The PDK used here is IHP SG13G2 with a modified .lib file: the timing, capacitance and power values were changed, while the .lef, .gds and wire RC files are unchanged. All results below are for the modified .lib, and differ from what the original PDK gives.

===== config.mk =====
export PLATFORM = ihp-sg13g2
export DESIGN_NAME = demultiplexer_1_2_flat
export DESIGN_NICKNAME = d
export VERILOG_FILES = /design/src/rtl/demultiplexer_1_2_if.sv /design/src/rtl/demultiplexer_1_2.sv /design/src/flat_wrapper.sv
export SDC_FILE = /design/constraint.sdc
export NUM_CORES = 1
export LEC_CHECK = 0
export BUFFER_PORTS_ARGS = -buffer_cell sg13g2_buf_2
export CAP_MARGIN = 20
export CORE_MARGIN = 20
export CORE_UTILIZATION = 40
export DETAILED_ROUTE_END_ITERATION = 10
export GPL_TIMING_DRIVEN = 1
export LIB_FILES = /design/modified/sg13g2_stdcell_typ_1p20V_25C.lib
export SKIP_LAST_GASP = 1
export SYNTH_ARGS = -nofsm -noshare
export SYNTH_HDL_FRONTEND = slang
export SYNTH_SLANG_ARGS = --single-unit

===== constraint.sdc =====
create_clock -name clk -period 1.3 [get_ports clk]
set_clock_uncertainty 0.05 [all_clocks]
set_input_delay 0.26 -clock clk [delete_from_list [all_inputs] [get_ports clk]]
set_output_delay 0.26 -clock clk [all_outputs]
set_load 0.01 [all_outputs]

===== src/rtl/demultiplexer_1_2_if.sv =====
// Stream bundle for the 1:2 demux: one shared input stream, two output streams,
// and the per-port delivered-packet counters.
interface demultiplexer_1_2_if #(
  parameter int WIDTH = 8,
  parameter int CNT_W = 8
);
  logic             in_valid;
  logic             in_ready;
  logic [WIDTH-1:0] in_data;
  logic             in_last;
  logic             in_sel;

  logic             out0_valid;
  logic             out0_ready;
  logic [WIDTH-1:0] out0_data;
  logic             out0_last;

  logic             out1_valid;
  logic             out1_ready;
  logic [WIDTH-1:0] out1_data;
  logic             out1_last;

  logic [CNT_W-1:0] pkt_cnt0;
  logic [CNT_W-1:0] pkt_cnt1;

  // Environment side: producer plus both consumers.
  modport master (
    output in_valid, in_data, in_last, in_sel, out0_ready, out1_ready,
    input  in_ready, out0_valid, out0_data, out0_last,
    input  out1_valid, out1_data, out1_last, pkt_cnt0, pkt_cnt1
  );

  // Demux side.
  modport slave (
    input  in_valid, in_data, in_last, in_sel, out0_ready, out1_ready,
    output in_ready, out0_valid, out0_data, out0_last,
    output out1_valid, out1_data, out1_last, pkt_cnt0, pkt_cnt1
  );
endinterface


===== src/rtl/demultiplexer_1_2.sv =====
// Streaming 1:2 packet demux; route chosen on first beat and held until last beat.
// Latency 1 cycle per port slot; in_ready follows only the current target port.
module demultiplexer_1_2 #(
  parameter int WIDTH = 8,
  parameter int CNT_W = 8
) (
  input logic                clk,
  input logic                rst,
  demultiplexer_1_2_if.slave bus
);

  typedef enum logic {
    ST_IDLE,
    ST_LOCKED
  } state_t;

  state_t                    state_q;
  logic                      lock_sel_q;

  logic [1:0]                vld_q,  vld_d;
  logic [1:0]                last_q, last_d;
  logic [1:0][WIDTH-1:0]     dat_q,  dat_d;
  logic [1:0][CNT_W-1:0]     cnt_q,  cnt_d;

  logic [1:0]                out_rdy;
  logic [1:0]                fill;
  logic [1:0]                drain;
  logic                      tgt;
  logic                      in_rdy;
  logic                      in_fire;

  assign out_rdy = {bus.out1_ready, bus.out0_ready};

  // in_sel only matters at a packet boundary; mid-packet the latched port wins.
  assign tgt     = (state_q == ST_LOCKED) ? lock_sel_q : bus.in_sel;
  assign in_rdy  = !rst && (!vld_q[tgt] || out_rdy[tgt]);
  assign in_fire = bus.in_valid && in_rdy;

  always_comb begin
    fill   = '0;
    drain  = '0;
    vld_d  = vld_q;
    last_d = last_q;
    dat_d  = dat_q;
    cnt_d  = cnt_q;
    for (int p = 0; p < 2; p++) begin
      fill[p]  = in_fire && (tgt == 1'(p));
      drain[p] = vld_q[p] && out_rdy[p];
      // A fill wins over a drain so back-to-back beats keep valid high.
      if (fill[p]) begin
        vld_d[p]  = 1'b1;
        dat_d[p]  = bus.in_data;
        last_d[p] = bus.in_last;
      end else if (drain[p]) begin
        vld_d[p]  = 1'b0;
      end
      if (drain[p] && last_q[p]) begin
        cnt_d[p] = cnt_q[p] + 1'b1;
      end
    end
  end

  always_ff @(posedge clk) begin
    if (rst) begin
      state_q    <= ST_IDLE;
      lock_sel_q <= 1'b0;
    end else if (in_fire) begin
      case (state_q)
        ST_IDLE: begin
          if (!bus.in_last) begin
            state_q    <= ST_LOCKED;
            lock_sel_q <= bus.in_sel;
          end
        end
        ST_LOCKED: begin
          if (bus.in_last) begin
            state_q <= ST_IDLE;
          end
        end
      endcase
    end
  end

  always_ff @(posedge clk) begin
    if (rst) begin
      vld_q  <= '0;
      last_q <= '0;
      dat_q  <= '0;
      cnt_q  <= '0;
    end else begin
      vld_q  <= vld_d;
      last_q <= last_d;
      dat_q  <= dat_d;
      cnt_q  <= cnt_d;
    end
  end

  assign bus.in_ready   = in_rdy;
  assign bus.out0_valid = vld_q[0];
  assign bus.out0_data  = dat_q[0];
  assign bus.out0_last  = last_q[0];
  assign bus.out1_valid = vld_q[1];
  assign bus.out1_data  = dat_q[1];
  assign bus.out1_last  = last_q[1];
  assign bus.pkt_cnt0   = cnt_q[0];
  assign bus.pkt_cnt1   = cnt_q[1];

endmodule


===== src/flat_wrapper.sv =====
// flat-port wrapper written by rule: the top's interface ports become plain ports
module demultiplexer_1_2_flat 
#(
  parameter int WIDTH = 8,
  parameter int CNT_W = 8
)
  (clk, rst, bus_in_valid, bus_in_data, bus_in_last, bus_in_sel, bus_out0_ready, bus_out1_ready, bus_in_ready, bus_out0_valid, bus_out0_data, bus_out0_last, bus_out1_valid, bus_out1_data, bus_out1_last, bus_pkt_cnt0, bus_pkt_cnt1);
  demultiplexer_1_2_if #(.WIDTH(WIDTH), .CNT_W(CNT_W)) bus_i ();
  input logic clk;
  input logic rst;
  input wire logic [$bits(bus_i.in_valid)-1:0] bus_in_valid;
  input wire logic [$bits(bus_i.in_data)-1:0] bus_in_data;
  input wire logic [$bits(bus_i.in_last)-1:0] bus_in_last;
  input wire logic [$bits(bus_i.in_sel)-1:0] bus_in_sel;
  input wire logic [$bits(bus_i.out0_ready)-1:0] bus_out0_ready;
  input wire logic [$bits(bus_i.out1_ready)-1:0] bus_out1_ready;
  output wire logic [$bits(bus_i.in_ready)-1:0] bus_in_ready;
  output wire logic [$bits(bus_i.out0_valid)-1:0] bus_out0_valid;
  output wire logic [$bits(bus_i.out0_data)-1:0] bus_out0_data;
  output wire logic [$bits(bus_i.out0_last)-1:0] bus_out0_last;
  output wire logic [$bits(bus_i.out1_valid)-1:0] bus_out1_valid;
  output wire logic [$bits(bus_i.out1_data)-1:0] bus_out1_data;
  output wire logic [$bits(bus_i.out1_last)-1:0] bus_out1_last;
  output wire logic [$bits(bus_i.pkt_cnt0)-1:0] bus_pkt_cnt0;
  output wire logic [$bits(bus_i.pkt_cnt1)-1:0] bus_pkt_cnt1;
  assign bus_i.in_valid = bus_in_valid;
  assign bus_i.in_data = bus_in_data;
  assign bus_i.in_last = bus_in_last;
  assign bus_i.in_sel = bus_in_sel;
  assign bus_i.out0_ready = bus_out0_ready;
  assign bus_i.out1_ready = bus_out1_ready;
  assign bus_in_ready = bus_i.in_ready;
  assign bus_out0_valid = bus_i.out0_valid;
  assign bus_out0_data = bus_i.out0_data;
  assign bus_out0_last = bus_i.out0_last;
  assign bus_out1_valid = bus_i.out1_valid;
  assign bus_out1_data = bus_i.out1_data;
  assign bus_out1_last = bus_i.out1_last;
  assign bus_pkt_cnt0 = bus_i.pkt_cnt0;
  assign bus_pkt_cnt1 = bus_i.pkt_cnt1;
  demultiplexer_1_2 #(.WIDTH(WIDTH), .CNT_W(CNT_W)) u_core (.clk(clk), .rst(rst), .bus(bus_i));
endmodule

===== ihp-sg13g2_excerpts/config.mk =====
# Excerpt of ihp-sg13g2/config.mk
# A value set with ?= is a default, which the design's own settings replace.
export DONT_USE_CELLS += \
sg13g2_lgcp_1 \
sg13g2_sighold \
sg13g2_slgcp_1 \
sg13g2_dfrbp_2
export IO_PLACER_V ?= Metal2
export IO_PLACER_H ?= Metal3
export CORE_MARGIN ?= 17.5
export PLACE_DENSITY ?= 0.65
export MIN_ROUTING_LAYER    ?= Metal2
export MAX_ROUTING_LAYER    ?= Metal5

===== ihp-sg13g2_excerpts/tech.lef =====
# Excerpt of ihp-sg13g2/lef/sg13g2_tech.lef
LAYER Metal1
  TYPE ROUTING ;
  DIRECTION HORIZONTAL ;
  PITCH 0.42 ;
  WIDTH 0.16 ;
END Metal1
LAYER Metal2
  TYPE ROUTING ;
  DIRECTION VERTICAL ;
  PITCH 0.48 ;
  WIDTH 0.20 ;
END Metal2
LAYER Metal3
  TYPE ROUTING ;
  DIRECTION HORIZONTAL ;
  PITCH 0.42 ;
  WIDTH 0.20 ;
END Metal3
LAYER Metal4
  TYPE ROUTING ;
  DIRECTION VERTICAL ;
  PITCH 0.48 ;
  WIDTH 0.20 ;
END Metal4
LAYER Metal5
  TYPE ROUTING ;
  DIRECTION HORIZONTAL ;
  PITCH 0.42 ;
  WIDTH 0.20 ;
END Metal5
# Excerpt of ihp-sg13g2/lef/sg13g2_stdcell.lef
SITE CoreSite
  CLASS CORE ;
  SIZE 0.48 BY 3.78 ;
END CoreSite

===== ihp-sg13g2_excerpts/setRC.tcl =====
# Excerpt of ihp-sg13g2/setRC.tcl
# Resistance in kohm and capacitance in pF, per um of wire. Final timing uses extracted values instead.
set_layer_rc -layer Metal2 -resistance 2.53519E-03 -capacitance 1.69121E-04
set_layer_rc -layer Metal3 -resistance 1.54329E-03 -capacitance 1.82832E-04
set_layer_rc -layer Metal4 -resistance 6.31424E-04 -capacitance 1.66454E-04
set_layer_rc -layer Metal5 -resistance 6.84051E-04 -capacitance 8.57431E-05
set_wire_rc -signal -resistance 2.07259E-03 -capacitance 1.73072E-04
set_wire_rc -clock -resistance 2.48603E-03 -capacitance 1.44812E-04

===== ihp-sg13g2_excerpts/modified/cells.lib =====
/* modified .lib (not the original values) */
/* Excerpt of the modified library that the flow read. It holds, for a selection of cell families,
   the type with the most instances after synthesis of the first run. It also covers part of the
   worst setup path after synthesis of the first run. Delay tables are given for some arcs of that
   path, cut to the rows and columns near its slews and loads. Further tables are examples, with
   their first few index points only. Other cells, attributes and tables are omitted. */
/* /design/modified/sg13g2_stdcell_typ_1p20V_25C.lib (modified) */
library (sg13g2_stdcell_typ_1p20V_25C) {
  delay_model : table_lookup;
  capacitive_load_unit (1,pf);
  leakage_power_unit : "1pW";
  time_unit : "1ns";
  voltage_unit : "1V";
  nom_voltage : 1.2;
  power_lut_template (POWER_7x7ds1) {
    variable_1 : input_transition_time;
    variable_2 : total_output_net_capacitance;
  }
  lu_table_template (TIMING_DELAY_7x7ds1) {
    variable_1 : input_net_transition;
    variable_2 : total_output_net_capacitance;
  }
  power_lut_template (passive_POWER_7x1ds1) {
    variable_1 : input_transition_time;
  }
  cell (sg13g2_a21oi_1) {
    area : 9.072;
    cell_leakage_power : 176.295;
    pin (Y) {
      direction : "output";
      function : "!((A1*A2)+B1)";
      timing () {
        related_pin : "A1";
        timing_sense : negative_unate;
        timing_type : combinational;
        cell_rise (TIMING_DELAY_7x7ds1) {
          index_1 ("0.0186, 0.0966, 0.174");
          index_2 ("0.001, 0.0234, 0.039");
          values ( \
            "0.0342444, 0.130453, 0.196177", \
            "0.0530329, 0.154148, 0.220182", \
            "0.0633177, 0.17407, 0.240944" \
          );
        }
      }
      internal_power () {
        related_pin : "B1";
        rise_power (POWER_7x7ds1) {
          index_1 ("0.0186, 0.0966, 0.174");
          index_2 ("0.001, 0.0234, 0.039");
          values ( \
            "0.00286621, 0.00343808, 0.00338533", \
            "0.00279024, 0.00312001, 0.0031814", \
            "0.00298706, 0.00302218, 0.00309823" \
          );
        }
      }
    }
    pin (A1) {
      direction : "input";
      capacitance : 0.00301392;
    }
    pin (A2) {
      direction : "input";
      capacitance : 0.00304949;
    }
    pin (B1) {
      direction : "input";
      capacitance : 0.00287829;
    }
  }
  cell (sg13g2_and4_1) {
    area : 14.5152;
    cell_leakage_power : 376.734;
    pin (X) {
      direction : "output";
      function : "(A*B*C*D)";
      timing () {
        related_pin : "A";
        timing_sense : positive_unate;
        timing_type : combinational;
        cell_rise (TIMING_DELAY_7x7ds1) {
          index_1 ("0.0186, 0.0966, 0.174");
          index_2 ("0.001, 0.0234, 0.039");
          values ( \
            "0.0841994, 0.145521, 0.179241", \
            "0.106456, 0.168286, 0.201946", \
            "0.124634, 0.187142, 0.221027" \
          );
        }
      }
    }
    pin (A) {
      direction : "input";
      capacitance : 0.00218019;
    }
    pin (B) {
      direction : "input";
      capacitance : 0.00229613;
    }
    pin (C) {
      direction : "input";
      capacitance : 0.00229189;
    }
    pin (D) {
      direction : "input";
      capacitance : 0.00229922;
    }
  }
  cell (sg13g2_buf_1) {
    area : 7.2576;
    cell_leakage_power : 165.475;
    pin (X) {
      direction : "output";
      function : "A";
      timing () {
        related_pin : "A";
        timing_sense : positive_unate;
        timing_type : combinational;
        cell_rise (TIMING_DELAY_7x7ds1) {
          index_1 ("0.0186, 0.0966");
          index_2 ("0.001, 0.0234");
          values ( \
            "0.0487069, 0.113009", \
            "0.0813148, 0.146243" \
          );
        }
      }
    }
    pin (A) {
      direction : "input";
      capacitance : 0.00239919;
    }
  }
  cell (sg13g2_dfrbpq_1) {
    area : 48.9888;
    cell_leakage_power : 929.139;
    pin (Q) {
      direction : "output";
      function : "IQ";
      timing () {
        related_pin : "CLK";
        timing_sense : non_unate;
        timing_type : rising_edge;
        cell_rise (TIMING_DELAY_7x7ds1) {
          index_1 ("0.0186, 0.0966");
          index_2 ("0.001, 0.0234, 0.039");
          values ( \
            "0.143807, 0.203832, 0.243682", \
            "0.178372, 0.238926, 0.278883" \
          );
        }
      }
    }
    pin (CLK) {
      direction : "input";
      capacitance : 0.00310204;
      internal_power () {
        rise_power (passive_POWER_7x1ds1) {
          index_1 ("0.0186, 0.0966, 0.174");
          values ( \
            "0.0132562, 0.0127926, 0.0128243" \
          );
        }
      }
    }
    pin (D) {
      direction : "input";
      capacitance : 0.00158997;
    }
    pin (RESET_B) {
      direction : "input";
      capacitance : 0.00569706;
    }
    ff (IQ,IQN) {
      clear : "RESET_B'";
      clocked_on : "CLK";
      next_state : "D";
    }
  }
  cell (sg13g2_inv_1) {
    area : 5.4432;
    cell_leakage_power : 173.259;
    pin (Y) {
      direction : "output";
      function : "!(A)";
      timing () {
        related_pin : "A";
        timing_sense : negative_unate;
        timing_type : combinational;
        cell_rise (TIMING_DELAY_7x7ds1) {
          index_1 ("0.0186, 0.0966, 0.174");
          index_2 ("0.001, 0.0234");
          values ( \
            "0.0137783, 0.0568809", \
            "0.0266884, 0.0853439", \
            "0.0331377, 0.10789" \
          );
        }
      }
    }
    pin (A) {
      direction : "input";
      capacitance : 0.00260938;
    }
  }
  cell (sg13g2_mux2_2) {
    area : 19.9584;
    cell_leakage_power : 850.553;
    pin (X) {
      direction : "output";
      function : "(!S*A0)+(S*A1)";
      timing () {
        related_pin : "A0";
        timing_sense : positive_unate;
        timing_type : combinational;
        cell_fall (TIMING_DELAY_7x7ds1) {
          index_1 ("0.0186, 0.0966");
          index_2 ("0.001, 0.0468");
          values ( \
            "0.110303, 0.19328", \
            "0.141557, 0.224749" \
          );
        }
      }
    }
    pin (A0) {
      direction : "input";
      capacitance : 0.0029384;
    }
    pin (A1) {
      direction : "input";
      capacitance : 0.00304779;
    }
    pin (S) {
      direction : "input";
      capacitance : 0.00534471;
    }
  }
  cell (sg13g2_nand2_1) {
    area : 7.2576;
    cell_leakage_power : 156.804;
    pin (Y) {
      direction : "output";
      function : "!(A*B)";
      timing () {
        related_pin : "A";
        timing_sense : negative_unate;
        timing_type : combinational;
        cell_rise (TIMING_DELAY_7x7ds1) {
          index_1 ("0.0186, 0.0966");
          index_2 ("0.001, 0.0234, 0.039");
          values ( \
            "0.013858, 0.0529848, 0.0793586", \
            "0.0266604, 0.0790029, 0.106318" \
          );
        }
      }
      internal_power () {
        related_pin : "B";
        rise_power (POWER_7x7ds1) {
          index_1 ("0.0186, 0.0966, 0.174");
          index_2 ("0.001, 0.0234, 0.039");
          values ( \
            "0.00253196, 0.00272346, 0.00269143", \
            "0.00233394, 0.00254677, 0.00255351", \
            "0.00248495, 0.00246672, 0.00251489" \
          );
        }
      }
    }
    pin (A) {
      direction : "input";
      capacitance : 0.0023376;
    }
    pin (B) {
      direction : "input";
      capacitance : 0.00241228;
    }
  }
  cell (sg13g2_nor2_1) {
    area : 7.2576;
    cell_leakage_power : 112.776;
    pin (Y) {
      direction : "output";
      function : "!(A+B)";
    }
    pin (A) {
      direction : "input";
      capacitance : 0.00228051;
    }
    pin (B) {
      direction : "input";
      capacitance : 0.00218929;
    }
  }
  cell (sg13g2_nor2b_1) {
    area : 9.072;
    pin (Y) {
      direction : "output";
      function : "!(A+!B_N)";
      timing () {
        related_pin : "B_N";
        timing_sense : positive_unate;
        timing_type : combinational;
        cell_fall (TIMING_DELAY_7x7ds1) {
          index_1 ("0.0186, 0.0966");
          index_2 ("0.001, 0.0234");
          values ( \
            "0.0524465, 0.100498", \
            "0.0821682, 0.131271" \
          );
        }
      }
    }
    pin (A) {
      direction : "input";
      capacitance : 0.00219261;
    }
    pin (B_N) {
      direction : "input";
      capacitance : 0.00169945;
    }
  }
  cell (sg13g2_nor3_1) {
    area : 9.072;
    pin (Y) {
      direction : "output";
      function : "!(A+B+C)";
      timing () {
        related_pin : "C";
        timing_sense : negative_unate;
        timing_type : combinational;
        cell_rise (TIMING_DELAY_7x7ds1) {
          index_1 ("0.0186, 0.0966");
          index_2 ("0.001, 0.0234");
          values ( \
            "0.0489233, 0.227754", \
            "0.0711359, 0.253935" \
          );
        }
      }
    }
    pin (A) {
      direction : "input";
      capacitance : 0.00225823;
    }
    pin (B) {
      direction : "input";
      capacitance : 0.00226669;
    }
    pin (C) {
      direction : "input";
      capacitance : 0.00217407;
    }
  }
  cell (sg13g2_o21ai_1) {
    area : 9.072;
    cell_leakage_power : 365.99;
    pin (Y) {
      direction : "output";
      function : "!((A1+A2)*B1)";
      timing () {
        related_pin : "A1";
        timing_sense : negative_unate;
        timing_type : combinational;
        cell_rise (TIMING_DELAY_7x7ds1) {
          index_1 ("0.0186, 0.0966, 0.174");
          index_2 ("0.001, 0.0234");
          values ( \
            "0.0728572, 0.243753", \
            "0.10393, 0.279075", \
            "0.124134, 0.309304" \
          );
        }
      }
    }
    pin (A1) {
      direction : "input";
      capacitance : 0.00279839;
    }
    pin (A2) {
      direction : "input";
      capacitance : 0.0027727;
    }
    pin (B1) {
      direction : "input";
      capacitance : 0.00266399;
    }
  }
  cell (sg13g2_tiehi) {
    area : 7.2576;
    cell_leakage_power : 143.423;
    pin (L_HI) {
      direction : "output";
      function : "1";
    }
  }
  cell (sg13g2_xnor2_1) {
    area : 14.5152;
    cell_leakage_power : 428.487;
    pin (Y) {
      direction : "output";
      function : "!(A^B)";
      timing () {
        related_pin : "A";
        timing_sense : non_unate;
        timing_type : combinational;
        cell_rise (TIMING_DELAY_7x7ds1) {
          index_1 ("0.0186, 0.0966, 0.174");
          index_2 ("0.001, 0.0234, 0.039");
          values ( \
            "0.0391652, 0.134219, 0.19897", \
            "0.0589952, 0.15738, 0.222393", \
            "0.071314, 0.177384, 0.242959" \
          );
        }
      }
    }
    pin (A) {
      direction : "input";
      capacitance : 0.00466609;
    }
    pin (B) {
      direction : "input";
      capacitance : 0.0042233;
    }
  }
}

# results with the modified .lib
# Use of the excerpt's cells after synthesis of the first run
synth_cells_by_type:
  columns: ["cell_type", "count", "area_um2"]
  rows:
  - ["nand2_1", 41, 297.6]
  - ["dfrbpq_1", 38, 1861.6]
  - ["a21oi_1", 21, 190.5]
  - ["nor2_1", 21, 152.4]
  - ["xnor2_1", 11, 159.7]
  - ["buf_1", 7, 50.8]
  - ["inv_1", 6, 32.7]
  - ["nor2b_1", 5, 45.4]
  - ["nor3_1", 5, 45.4]
  - ["mux2_2", 1, 20.0]
  - ["and4_1", 1, 14.5]
  - ["o21ai_1", 1, 9.1]
  - ["tiehi", 1, 7.3]
  - ["types not in the excerpt (11)", 25, 308.4]
  - ["all cells", 184, 3195.2]

# Cell delays on the worst setup path before layout of the first run
# Ideal clock, no wire load.
synth_launch:
  path_type: "input -> output"
  input_arrival_ns: 0.2600
synth_arcs:
  columns: ["cell_type", "arc", "edge_in_out", "input_transition_ns", "output_load_pF", "arc_delay_ns"]
  rows:
  - ["mux2_2", "A0 -> X", "fall -> fall", 0.0000, 0.0142, 0.1268]
  - ["nor2b_1", "B_N -> Y", "fall -> fall", 0.0502, 0.0021, 0.0669]
  - ["nor3_1", "C -> Y", "fall -> rise", 0.0196, 0.0100, 0.1211]
synth_path_end:
  arrival_time_ns: 0.5748
  required_ns: 0.9900
  path_slack_ns: 0.4152

# results with the modified .lib
==> metrics.csv, run 1 <==
metric,value,unit
status,finished clean,
number of instances in the placed design,273,
compound-gate portion of the synthesized area,6.25,%
Metal3 Wirelength,2800,microns
register bit total from synthesis,38,
H-tree depth,3,
R2R Setup Slk,0.29,ns
Clock Pin Slew Worst Setup and Hold Paths,0.04,ns
CTS root buf,buf_4,
TritonCTS clock tree,done,
Resized Gates After CTS,0,
Ports,52,
cell with the most instances after synthesis,nand2_1,
Hold Path End,u_core.bus.out0_data[1],
via count,1379,
uppermost layer routed,Metal4,
Post-DP Area,3930,sq um
post-DR vias/cell,4.86,
Die Y-Extent,129,microns
Avg Synthesized Cell Area,17.4,sq um
commonest cells in the synthesized netlist,"nand2_1, dfrbpq_1, a21oi_1, nor2_1, xnor2_1",
total wire length,5940,microns
Required @ worst endpoint,0.99,ns
cts hold-fix bufs,0,
WL per Instance,20.9,microns
Initial Util,43.3,%
vias in the first global route,1494,
multiplexer area fraction after synthesis,1.19,%
clock buffer count from CTS,9,
yosys warns,1,
"area leader, netlist",dfrbpq_1,
maximum vdd drop,0.00482,V
final instance area,4080,sq um
Die X,129,microns
maximum number of pins on one net before global-route repair,9,
initial antenna violation count,0,
hold crit path type,in2reg,
total grt overflow,0,
RSZ-0062 raised after global routing,no,
max-fanout violation count,0,
Synth-to-Final Area Change,27.7,%
Tapcell Cnt,0,
worst path arrival time,0.87,ns
Finished Layout Cells,284,
sequential share of the synthesized area,58.3,%
PD cells,668,nW/um^2
Slew headroom,92.4,%
Initial DRC Count,39,
Core Rows,22,
"Period Utilization, post-route",90.8,%
crit-path max FO,6,
max-cap viol count,0,
ys flop type,dfrbpq_1,
cells on worst reg2reg path,5,
PortBufs,51,
Final Hold Viols,0,
WS Path Type,reg2out,
LEAKAGE,512,nW
xor/xnor share of the synthesized area,7.27,%
R2R Path End,u_core.bus.out0_data[3],
Clock Path Buffers,2,
area of the mapped netlist,3200,sq um
Final Critical Period,1.18,ns
DRC viols,0,
HPWL after detailed placement,4810,microns
Antenna Nets Post-Route,0,
Metal4 WL post-DR,61,microns
total negative slack,0,ns
Hold Crit Depth,3,
share of cells above drive strength 1,23.2,%
hold slack,0.132,ns
post-CTS setup buffers,0,
Placer Congestion,0.555,
antenna cells,0,
Core ar.,7380,sq um
"Distinct cells, synth",24,
beginning of the worst hold path,bus_in_data[1],
clk sinks,38,
largest cells by area after synthesis,"dfrbpq_1, nand2_1, a21oi_1, xnor2_1, nor2_1",
Startpoint Class,flip-flop,
die footprint,16700,sq um
endpoints failing setup,0,
Layout Nets,299,
Simple-Gate Fraction of Synth Area,23.6,%
Max Slew Vio Count,0,
TritonRoute pass-1 iters,4,
wl on Metal2,3070,microns
first-pass GRT wire length,9170,microns
Syn Inst Count,184,
crit path capture type,output port,
Skew-Pair Late Insertion Delay,0.22,ns
post-synth top area share,58.3,%
combinational family with the most area after synthesis,simple AND/OR/NAND/NOR gates,
reg-to-reg startpoint,u_core.state_q,
GRT Total Usage,5.12,%
measured slew at the worst slew-check pin,0.189,ns
f_max,0.847,GHz
==> worst max-delay path by stage <==
stage | slack (ns) | startpoint | to | cells past startpoint
2_1_floorplan | 0.42 | bus_in_sel | bus_in_ready | 3
3_3_place_gp | 0.17 | rst | u_core.bus.out1_data[5] | 5
3_5_place_dp | 0.17 | rst | u_core.bus.out1_data[2] | 5
4_1_cts | 0.09 | u_core.state_q | bus_in_ready | 4
5_1_grt | 0.03 | u_core.state_q | bus_in_ready | 4
6_report | 0.12 | u_core.state_q | bus_in_ready | 4
==> power by group <==
part	total, mW	switching [mW]	internal, mW
Clock	0.642	0.276	0.365
Combinational	0.136	0.0695	0.0670
Sequential	1.94	0.0101	1.93
==> worst max-delay path: stages, from the launching register on <==
cell and delay (ns):
dfrbpq_1 0.19, mux2_2 0.20, nor2b_1 0.07, nor3_1 0.08
buf_2 0.11
==> layout by cell type (no fill, tap or decap), drive strengths merged <==
master  count
buf        72
nand2      41
dfrbpq     38
tiehi      38
nor2       21
a21oi      21
xnor2      11
nor3        7
inv         6
nor2b       5
xor2        5
nand4       4
nand3       4
nor4        3
nand2b      2
mux2        2
and4        1
and3        1
nand3b      1
o21ai       1
==> cell type report <==
| type | instances | area, sq um |
|---|---|---|
| multi-input combinational | 130 | 1220 |
| fill | 431 | 3310 |
| timing repair buffer | 61 | 535 |
| tie | 38 | 276 |
| inverter | 6 | 32.7 |
| clock buffer | 11 | 149 |
| sequential | 38 | 1860 |
==> registers in the layout, summed over array words and instances (netlist names) <==
name                  flops
u_core.bus.out0_data      8
u_core.bus.out1_data      8
u_core.bus.pkt_cnt0       8
u_core.bus.pkt_cnt1       8
u_core.last_q             2
u_core.lock_sel_q         1
u_core.state_q            1
u_core.vld_q              2
==> layer usage <==
metal / vias to the layer above / track usage, %
Metal3: 9 / 8.56
Metal4: 0 / 0
Metal1: 791 / -
Metal2: 579 / 12.3
Metal5: - / 0
==> metrics by stage <==
stage	util [%]	total power, mW	setup slack, ns
3_5_place_dp	53.2	2.11	0.174
5_1_grt	55.2	2.80	0.0293
3_3_place_gp	53.2	2.10	0.174
6_report	55.2	2.72	0.119
2_1_floorplan	-	2.04	0.415
4_1_cts	55.2	2.74	0.0891
==> kinds of logic (layout without fill, tap and decap cells) <==
group | Yosys count | count (layout)
AO/OA/AOI/OAI | 22 | 22
XOR/XNOR | 16 | 16
buffers and inverters | 15 | 78
flip-flops | 38 | 38
multiplexers | 2 | 2
other | 1 | 38
AND/OR/NAND/NOR | 90 | 90
No activity file was read; power rests on OpenSTA's default activity.
==> run 2, diff against run 1 <==
--- a/config.mk
+++ b/config.mk
@@ -5,6 +5,7 @@
 export SDC_FILE = /design/constraint.sdc
 export NUM_CORES = 1
 export LEC_CHECK = 0
+export ABC_AREA = 1
 export BUFFER_PORTS_ARGS = -buffer_cell sg13g2_buf_2
 export CAP_MARGIN = 20
 export CORE_MARGIN = 20
@@ -12,6 +13,7 @@
 export DETAILED_ROUTE_END_ITERATION = 10
 export GPL_TIMING_DRIVEN = 1
 export LIB_FILES = /design/modified/sg13g2_stdcell_typ_1p20V_25C.lib
+export REMOVE_ABC_BUFFERS = 1
 export SKIP_LAST_GASP = 1
 export SYNTH_ARGS = -nofsm -noshare
 export SYNTH_HDL_FRONTEND = slang
==> constraint.sdc (replaced) <==
create_clock -name clk -period 1.2 [get_ports clk]
set_clock_uncertainty 0.05 [all_clocks]
set_input_delay 0.24 -clock clk [delete_from_list [all_inputs] [get_ports clk]]
set_output_delay 0.24 -clock clk [all_outputs]
set_load 0.01 [all_outputs]
# results with the modified .lib
==> metrics.csv, run 2 <==
metric,value,unit,change
share of cells above drive strength 1,18.2,%,was 23.2%
Avg Synthesized Cell Area,14.0,sq um,was 17.4 sq um
switch share,13.7,%,was 13.1%
Internal Pwr Total,2.59,mW,was 2.37 mW
compound-gate portion of the synthesized area,4.61,%,was 6.25%
"area leader, netlist",dfrbpq_1,,unchanged
combinational family with the most area after synthesis,simple AND/OR/NAND/NOR gates,,unchanged
Layout Nets,377,,was 299
CTS root buf,buf_4,,unchanged
Tapcell Cnt,0,,unchanged
crit-path max FO,8,,was 6
antenna cells,0,,unchanged
TritonRoute pass-1 iters,4,,unchanged
RSZ-0062 raised after global routing,no,,unchanged
H-tree depth,3,,unchanged
"commonest cells after routing, fill and taps aside","inv_1, buf_2, nand2_1",,"was buf_2, nand2_1, dfrbpq_1, tiehi"
WL per Instance,18.0,microns,was 20.9 microns
Syn Inst Count,259,,was 184
total negative slack,0,ns,unchanged
clk sinks,38,,unchanged
endpoints failing setup,0,,unchanged
xor/xnor share of the synthesized area,0.802,%,was 7.27%
largest cells by area after synthesis,"dfrbpq_1, inv_1, nand2_1, nand3_1, nand2b_1",,"was dfrbpq_1, nand2_1, a21oi_1, xnor2_1, nor2_1"
maximum number of pins on one net before global-route repair,9,,unchanged
ys flop type,dfrbpq_1,,unchanged
cts hold-fix bufs,0,,unchanged
status,finished clean,,unchanged
Simple-Gate Fraction of Synth Area,29.5,%,was 23.6%
Synth-to-Final Area Change,23.9,%,was 27.7%
measured slew at the worst slew-check pin,0.153,ns,was 0.189 ns
Placer Congestion,0.511,,was 0.555
DRC viols,0,,unchanged
vias in the first global route,1811,,"was 1,494"
yosys warns,1,,unchanged
Die X,135,microns,was 129 microns
first-pass GRT wire length,10400,microns,was 9170 microns
Die Y-Extent,135,microns,was 129 microns
Final Hold Viols,0,,unchanged
Antenna Nets Post-Route,0,,unchanged
crit path capture type,output port,,unchanged
"most common cell after layout, fill and taps aside",inv_1,,was buf_2
Core ar.,8580,sq um,was 7380 sq um
share of power burned in registers,70.7,%,was 71.4%
WS Path Type,reg2out,,unchanged
Skew-Pair Late Insertion Delay,0.22,ns,about the same
die footprint,18300,sq um,"was 16,700 sq um"
"Period Utilization, post-route",82.2,%,
Startpoint Class,flip-flop,,unchanged
Resized Gates After CTS,0,,unchanged
worst path arrival time,0.70,ns,was 0.87 ns
Clock power frac,23.3,%,was 23.6%
Comb pwr share,5.9,%,was 5.0%
commonest cells in the synthesized netlist,"inv_1, nand2_1, dfrbpq_1",,"was nand2_1, dfrbpq_1, a21oi_1, nor2_1, xnor2_1"
Required @ worst endpoint,0.91,ns,was 0.99 ns
Ports,52,,unchanged
Initial Util,42.2,%,was 43.3%
HPWL after detailed placement,5370,microns,was 4810 microns
area of the mapped netlist,3620,sq um,was 3200 sq um
hold crit path type,in2reg,,unchanged
multiplexer area fraction after synthesis,0,%,was 1.19%
PortBufs,51,,unchanged
via count,1728,,"was 1,379"
max-fanout violation count,0,,unchanged
clock buffer count from CTS,9,,unchanged
post-DR vias/cell,4.77,,was 4.86
sequential share of the synthesized area,51.5,%,was 58.3%
maximum vdd drop,0.00785,V,was 0.00482 V
Clock Pin Slew Worst Setup and Hold Paths,0.04,ns,about the same
Slew headroom,93.9,%,was 92.4%
initial antenna violation count,0,,unchanged
register bit total from synthesis,38,,unchanged
post-CTS setup buffers,0,,unchanged
GRT Total Usage,5.20,%,was 5.12%
TritonCTS clock tree,done,,unchanged
f_max,1.01,GHz,
total wire length,6520,microns,was 5940 microns
cell with the most instances after synthesis,inv_1,,was nand2_1
Max Slew Vio Count,0,,unchanged
max-cap viol count,0,,unchanged
"Distinct cells, synth",19,,was 24
Core Rows,24,,was 22
Clock Path Buffers,2,,unchanged
Total Power,3.00,mW,was 2.72 mW
total grt overflow,0,,unchanged
PD cells,669,nW/um^2,was 668 nW/um^2
sw power,410,uW,was 356 uW
LEAKAGE,626,nW,was 512 nW
Initial DRC Count,52,,was 39
Final Critical Period,0.987,ns,
post-synth top area share,51.5,%,was 58.3%
## run 2: cell count changes after synthesis, sizes merged, moves of 9 or more
| cell | change |
|---|---|
| a21oi | -13 |
| inv | +61 |
| nand2b | +23 |
| nand3 | +28 |
| nand4 | +13 |
| nor2 | -18 |
| xnor2 | -9 |
## run 2: critical path, cell delays in order, from the launching register on
cell	delay (ns)
dfrbpq_1	0.19
nand2_1	0.04
nand2_2	0.02
inv_1	0.03
nand2_1	0.02
nand3_1	0.04
inv_2	0.04
buf_2	0.09
## run 2: area by class of cell
cell class	instances	area, sq um
inverters	67	368
multi-input cells	143	1260
clock buffers	11	149
flip-flops and latches	38	1860
fillers	543	4100
repair buffers	65	564
tie cells	38	276
## run 2: power by group through the flow
| stage | sequential (mW) | combinational [mW] | clock [mW] |
|---|---|---|---|
| 4_1_cts | 2.12 | 0.180 | 0.728 |
| 3_5_place_dp | 2.15 | 0.179 | 0 |
| 3_3_place_gp | 2.15 | 0.177 | 0 |
| 5_1_grt | 2.12 | 0.201 | 0.779 |
| 2_1_floorplan | 2.15 | 0.0853 | 0 |
| 6_report | 2.12 | 0.178 | 0.700 |
## run 2: kinds of logic (layout without fill, tap and decap cells)
group | after synthesis | after routing
XOR/XNOR | 2 | 2
buffers and inverters | 77 | 143
other | 1 | 38
flip-flops | 38 | 38
AND/OR/NAND/NOR | 123 | 123
AO/OA/AOI/OAI | 18 | 18
## run 2: metrics by stage
stage                     util [%]  area [sq um]  std cells  hold WS, ns  setup WS [ns]
after global placement        50.5          4330        351        0.184          0.215
final                         52.3          4480        362        0.112          0.213
after CTS                     52.3          4480        362        0.102          0.198
after floorplan                  -          3770        286        0.196         0.0311
after detailed placement      50.5          4330        351        0.186          0.194
after global routing          52.3          4480        362        0.101          0.144
## run 2: layer usage
layer | wire length, microns | up-vias | global-route usage, % | part of all wire [%]
Metal1 | - | 993 | - | -
Metal2 | 3480 | 721 | 12.4 | 53
Metal3 | 2990 | 14 | 8.80 | 46
Metal4 | 44 | 0 | 0 | 0.68
Metal5 | 0 | - | 0 | 0
## run 2: path summary, 6_finish.rpt
path	start	to	slack, ns	cells after the start
worst min register to register	u_core.bus.out1_data[4]	u_core.bus.out1_data[4]	0.19	2
worst max-delay path	u_core.state_q	bus_in_ready	0.21	7
worst max register to register	u_core.state_q	u_core.last_q[0]	0.31	11
worst min-delay path	rst	u_core.vld_q[1]	0.11	3
==> run 3, diff against run 2 <==
==> constraint.sdc (replaced) <==
create_clock -name clk -period 1 [get_ports clk]
set_clock_uncertainty 0.05 [all_clocks]
set_input_delay 0.2 -clock clk [delete_from_list [all_inputs] [get_ports clk]]
set_output_delay 0.2 -clock clk [all_outputs]
set_load 0.01 [all_outputs]
# results with the modified .lib
==> metrics.csv, run 3 (same netlist as run 2, synthesis figures left out) <==
metric,value,unit,change
via count,1744,,"was 1,728"
Final Critical Period,0.929,ns,
Critical-path top delay cell,dfrbpq_2,,was dfrbpq_1
Slew headroom,90.3,%,was 93.9%
reg-to-reg startpoint,u_core.state_q,,unchanged
Initial Util,42.2,%,unchanged
Core ar.,8580,sq um,unchanged
Die Y-Extent,135,microns,unchanged
crit-path most repeated cell,nand2_1,,unchanged
max-fanout violation count,0,,unchanged
die footprint,18300,sq um,unchanged
"commonest cells after routing, fill and taps aside","inv_1, buf_2, nand2_1",,unchanged
share of cells above drive strength 1,18.9,%,was 18.2%
worst path arrival time,0.68,ns,was 0.70 ns
first-pass GRT wire length,11000,microns,"was 10,400 microns"
max-cap viol count,0,,unchanged
Core Rows,24,,unchanged
"Critical Path, Cell by Cell","nand2_1, nand2_2, inv_1, nand2_1, nand3_1, inv_4, buf_8",,"was nand2_1, nand2_2, inv_1, nand2_1, nand3_1, inv_2, buf_2"
RSZ-0062 raised after global routing,no,,unchanged
Placer Congestion,0.508,,was 0.511
GRT Total Usage,5.53,%,was 5.20%
TritonRoute pass-1 iters,4,,unchanged
Clock Path Buffers,2,,unchanged
H-tree depth,3,,unchanged
status,finished clean,,unchanged
post-DR vias/cell,4.70,,was 4.77
area occupied by multi-input gates,1260,sq um,unchanged
HPWL after detailed placement,5500,microns,was 5370 microns
DRC viols,0,,unchanged
cts hold-fix bufs,0,,unchanged
clock buffer count from CTS,9,,unchanged
maximum vdd drop,0.00938,V,was 0.00785 V
"Core Util, Final",53.4,%,was 52.3%
"most common cell after layout, fill and taps aside",inv_1,,unchanged
CTS root buf,buf_4,,unchanged
worst setup path startpoint,u_core.state_q,,unchanged
LEAKAGE,615,nW,was 626 nW
TritonCTS clock tree,done,,unchanged
PD cells,792,nW/um^2,was 669 nW/um^2
crit path capture type,output port,,unchanged
crit-path max FO,4,,was 8
final instance area,4580,sq um,was 4480 sq um
hold crit path type,in2reg,,unchanged
Clock Pin Slew Worst Setup and Hold Paths,0.04,ns,about the same
final-layout fill cell count,531,,was 543
Required @ worst endpoint,0.75,ns,was 0.91 ns
PortBufs,51,,unchanged
measured slew at the worst slew-check pin,0.243,ns,was 0.153 ns
endpoints failing setup,0,,unchanged
Layout Nets,386,,was 377
Synth-to-Final Area Change,26.7,%,was 23.9%
vias in the first global route,1807,,"was 1,811"
initial antenna violation count,0,,unchanged
Startpoint Class,flip-flop,,unchanged
Antenna Nets Post-Route,0,,unchanged
maximum number of pins on one net before global-route repair,9,,unchanged
sequential cell area,1860,sq um,about the same
Max Slew Vio Count,0,,unchanged
Die X,135,microns,unchanged
Ports,52,,unchanged
total wire length,6850,microns,was 6520 microns
Skew-Pair Late Insertion Delay,0.22,ns,about the same
Post-DP Area,4390,sq um,was 4330 sq um
Final Hold Viols,0,,unchanged
WS Path Type,reg2out,,unchanged
total grt overflow,0,,unchanged
Finished Layout Cells,371,,was 362
WL per Instance,18.5,microns,was 18.0 microns
Initial DRC Count,88,,was 52
"Period Utilization, post-route",92.9,%,
beginning of the worst hold path,rst,,unchanged
antenna cells,0,,unchanged
Critical Path Max Stage Delay,0.19,ns,about the same
clk sinks,38,,unchanged
Tapcell Cnt,0,,unchanged
f_max,1.08,GHz,
number of instances in the placed design,357,,was 351
## run 3: worst paths after layout
kind	endpoint	slack (ns)	cells past startpoint
worst max-delay path	bus_in_ready	0.07	7
worst min-delay path	u_core.vld_q[1]	0.06	3
worst max register to register	u_core.bus.out0_data[5]	0.10	12
worst min register to register	u_core.bus.out1_data[1]	0.20	2
## run 3: layer usage
metal   up-vias  track usage [%]  wire length, microns
Metal2      714             14.1                  3670
Metal4        0                0                    88
Metal3       18             8.66                  3090
Metal1     1012                -                     -
Metal5        -                0                     0
## run 3: final cells by class
class	count	share of cell area, %
flip-flops and latches	38	40.6
tie cells	38	6.02
inverters	67	8.11
repair buffers	74	14.4
clock buffers	11	3.24
multi-input cells	143	27.6
## run 3: critical path, delay by kind of cell, from the launching register on
| kind | cells | cell delay [ns] |
|---|---|---|
| AND/OR/NAND/NOR | 4 | 0.13 |
| flip-flops | 1 | 0.19 |
| buffers and inverters | 3 | 0.12 |
## run 3: stage by stage
stage / total power [mW] / worst slack (ns) / setup TNS (ns) / hold WS (ns)
2_1_floorplan: 2.68 / -0.129 / -1.16 / 0.196
3_3_place_gp: 2.80 / 0.0419 / 0 / 0.185
3_5_place_dp: 2.80 / 0.0234 / 0 / 0.190
4_1_cts: 3.66 / 0.00645 / 0 / 0.0505
5_1_grt: 3.76 / 0.00160 / 0 / 0.0498
6_report: 3.63 / 0.0712 / 0 / 0.0646
## run 3: repair_timing
action | in CTS | in global routing
setup buffers | 0 | 3
endpoints found under the setup margin | 0 | 3
resized for setup | 0 | 3
## run 3: power by group
group          total [mW]  switching (mW)  internal [mW]
clock network       0.850           0.374          0.475
logic               0.235           0.118          0.117
registers            2.55          0.0151           2.53
total                3.63           0.507           3.12
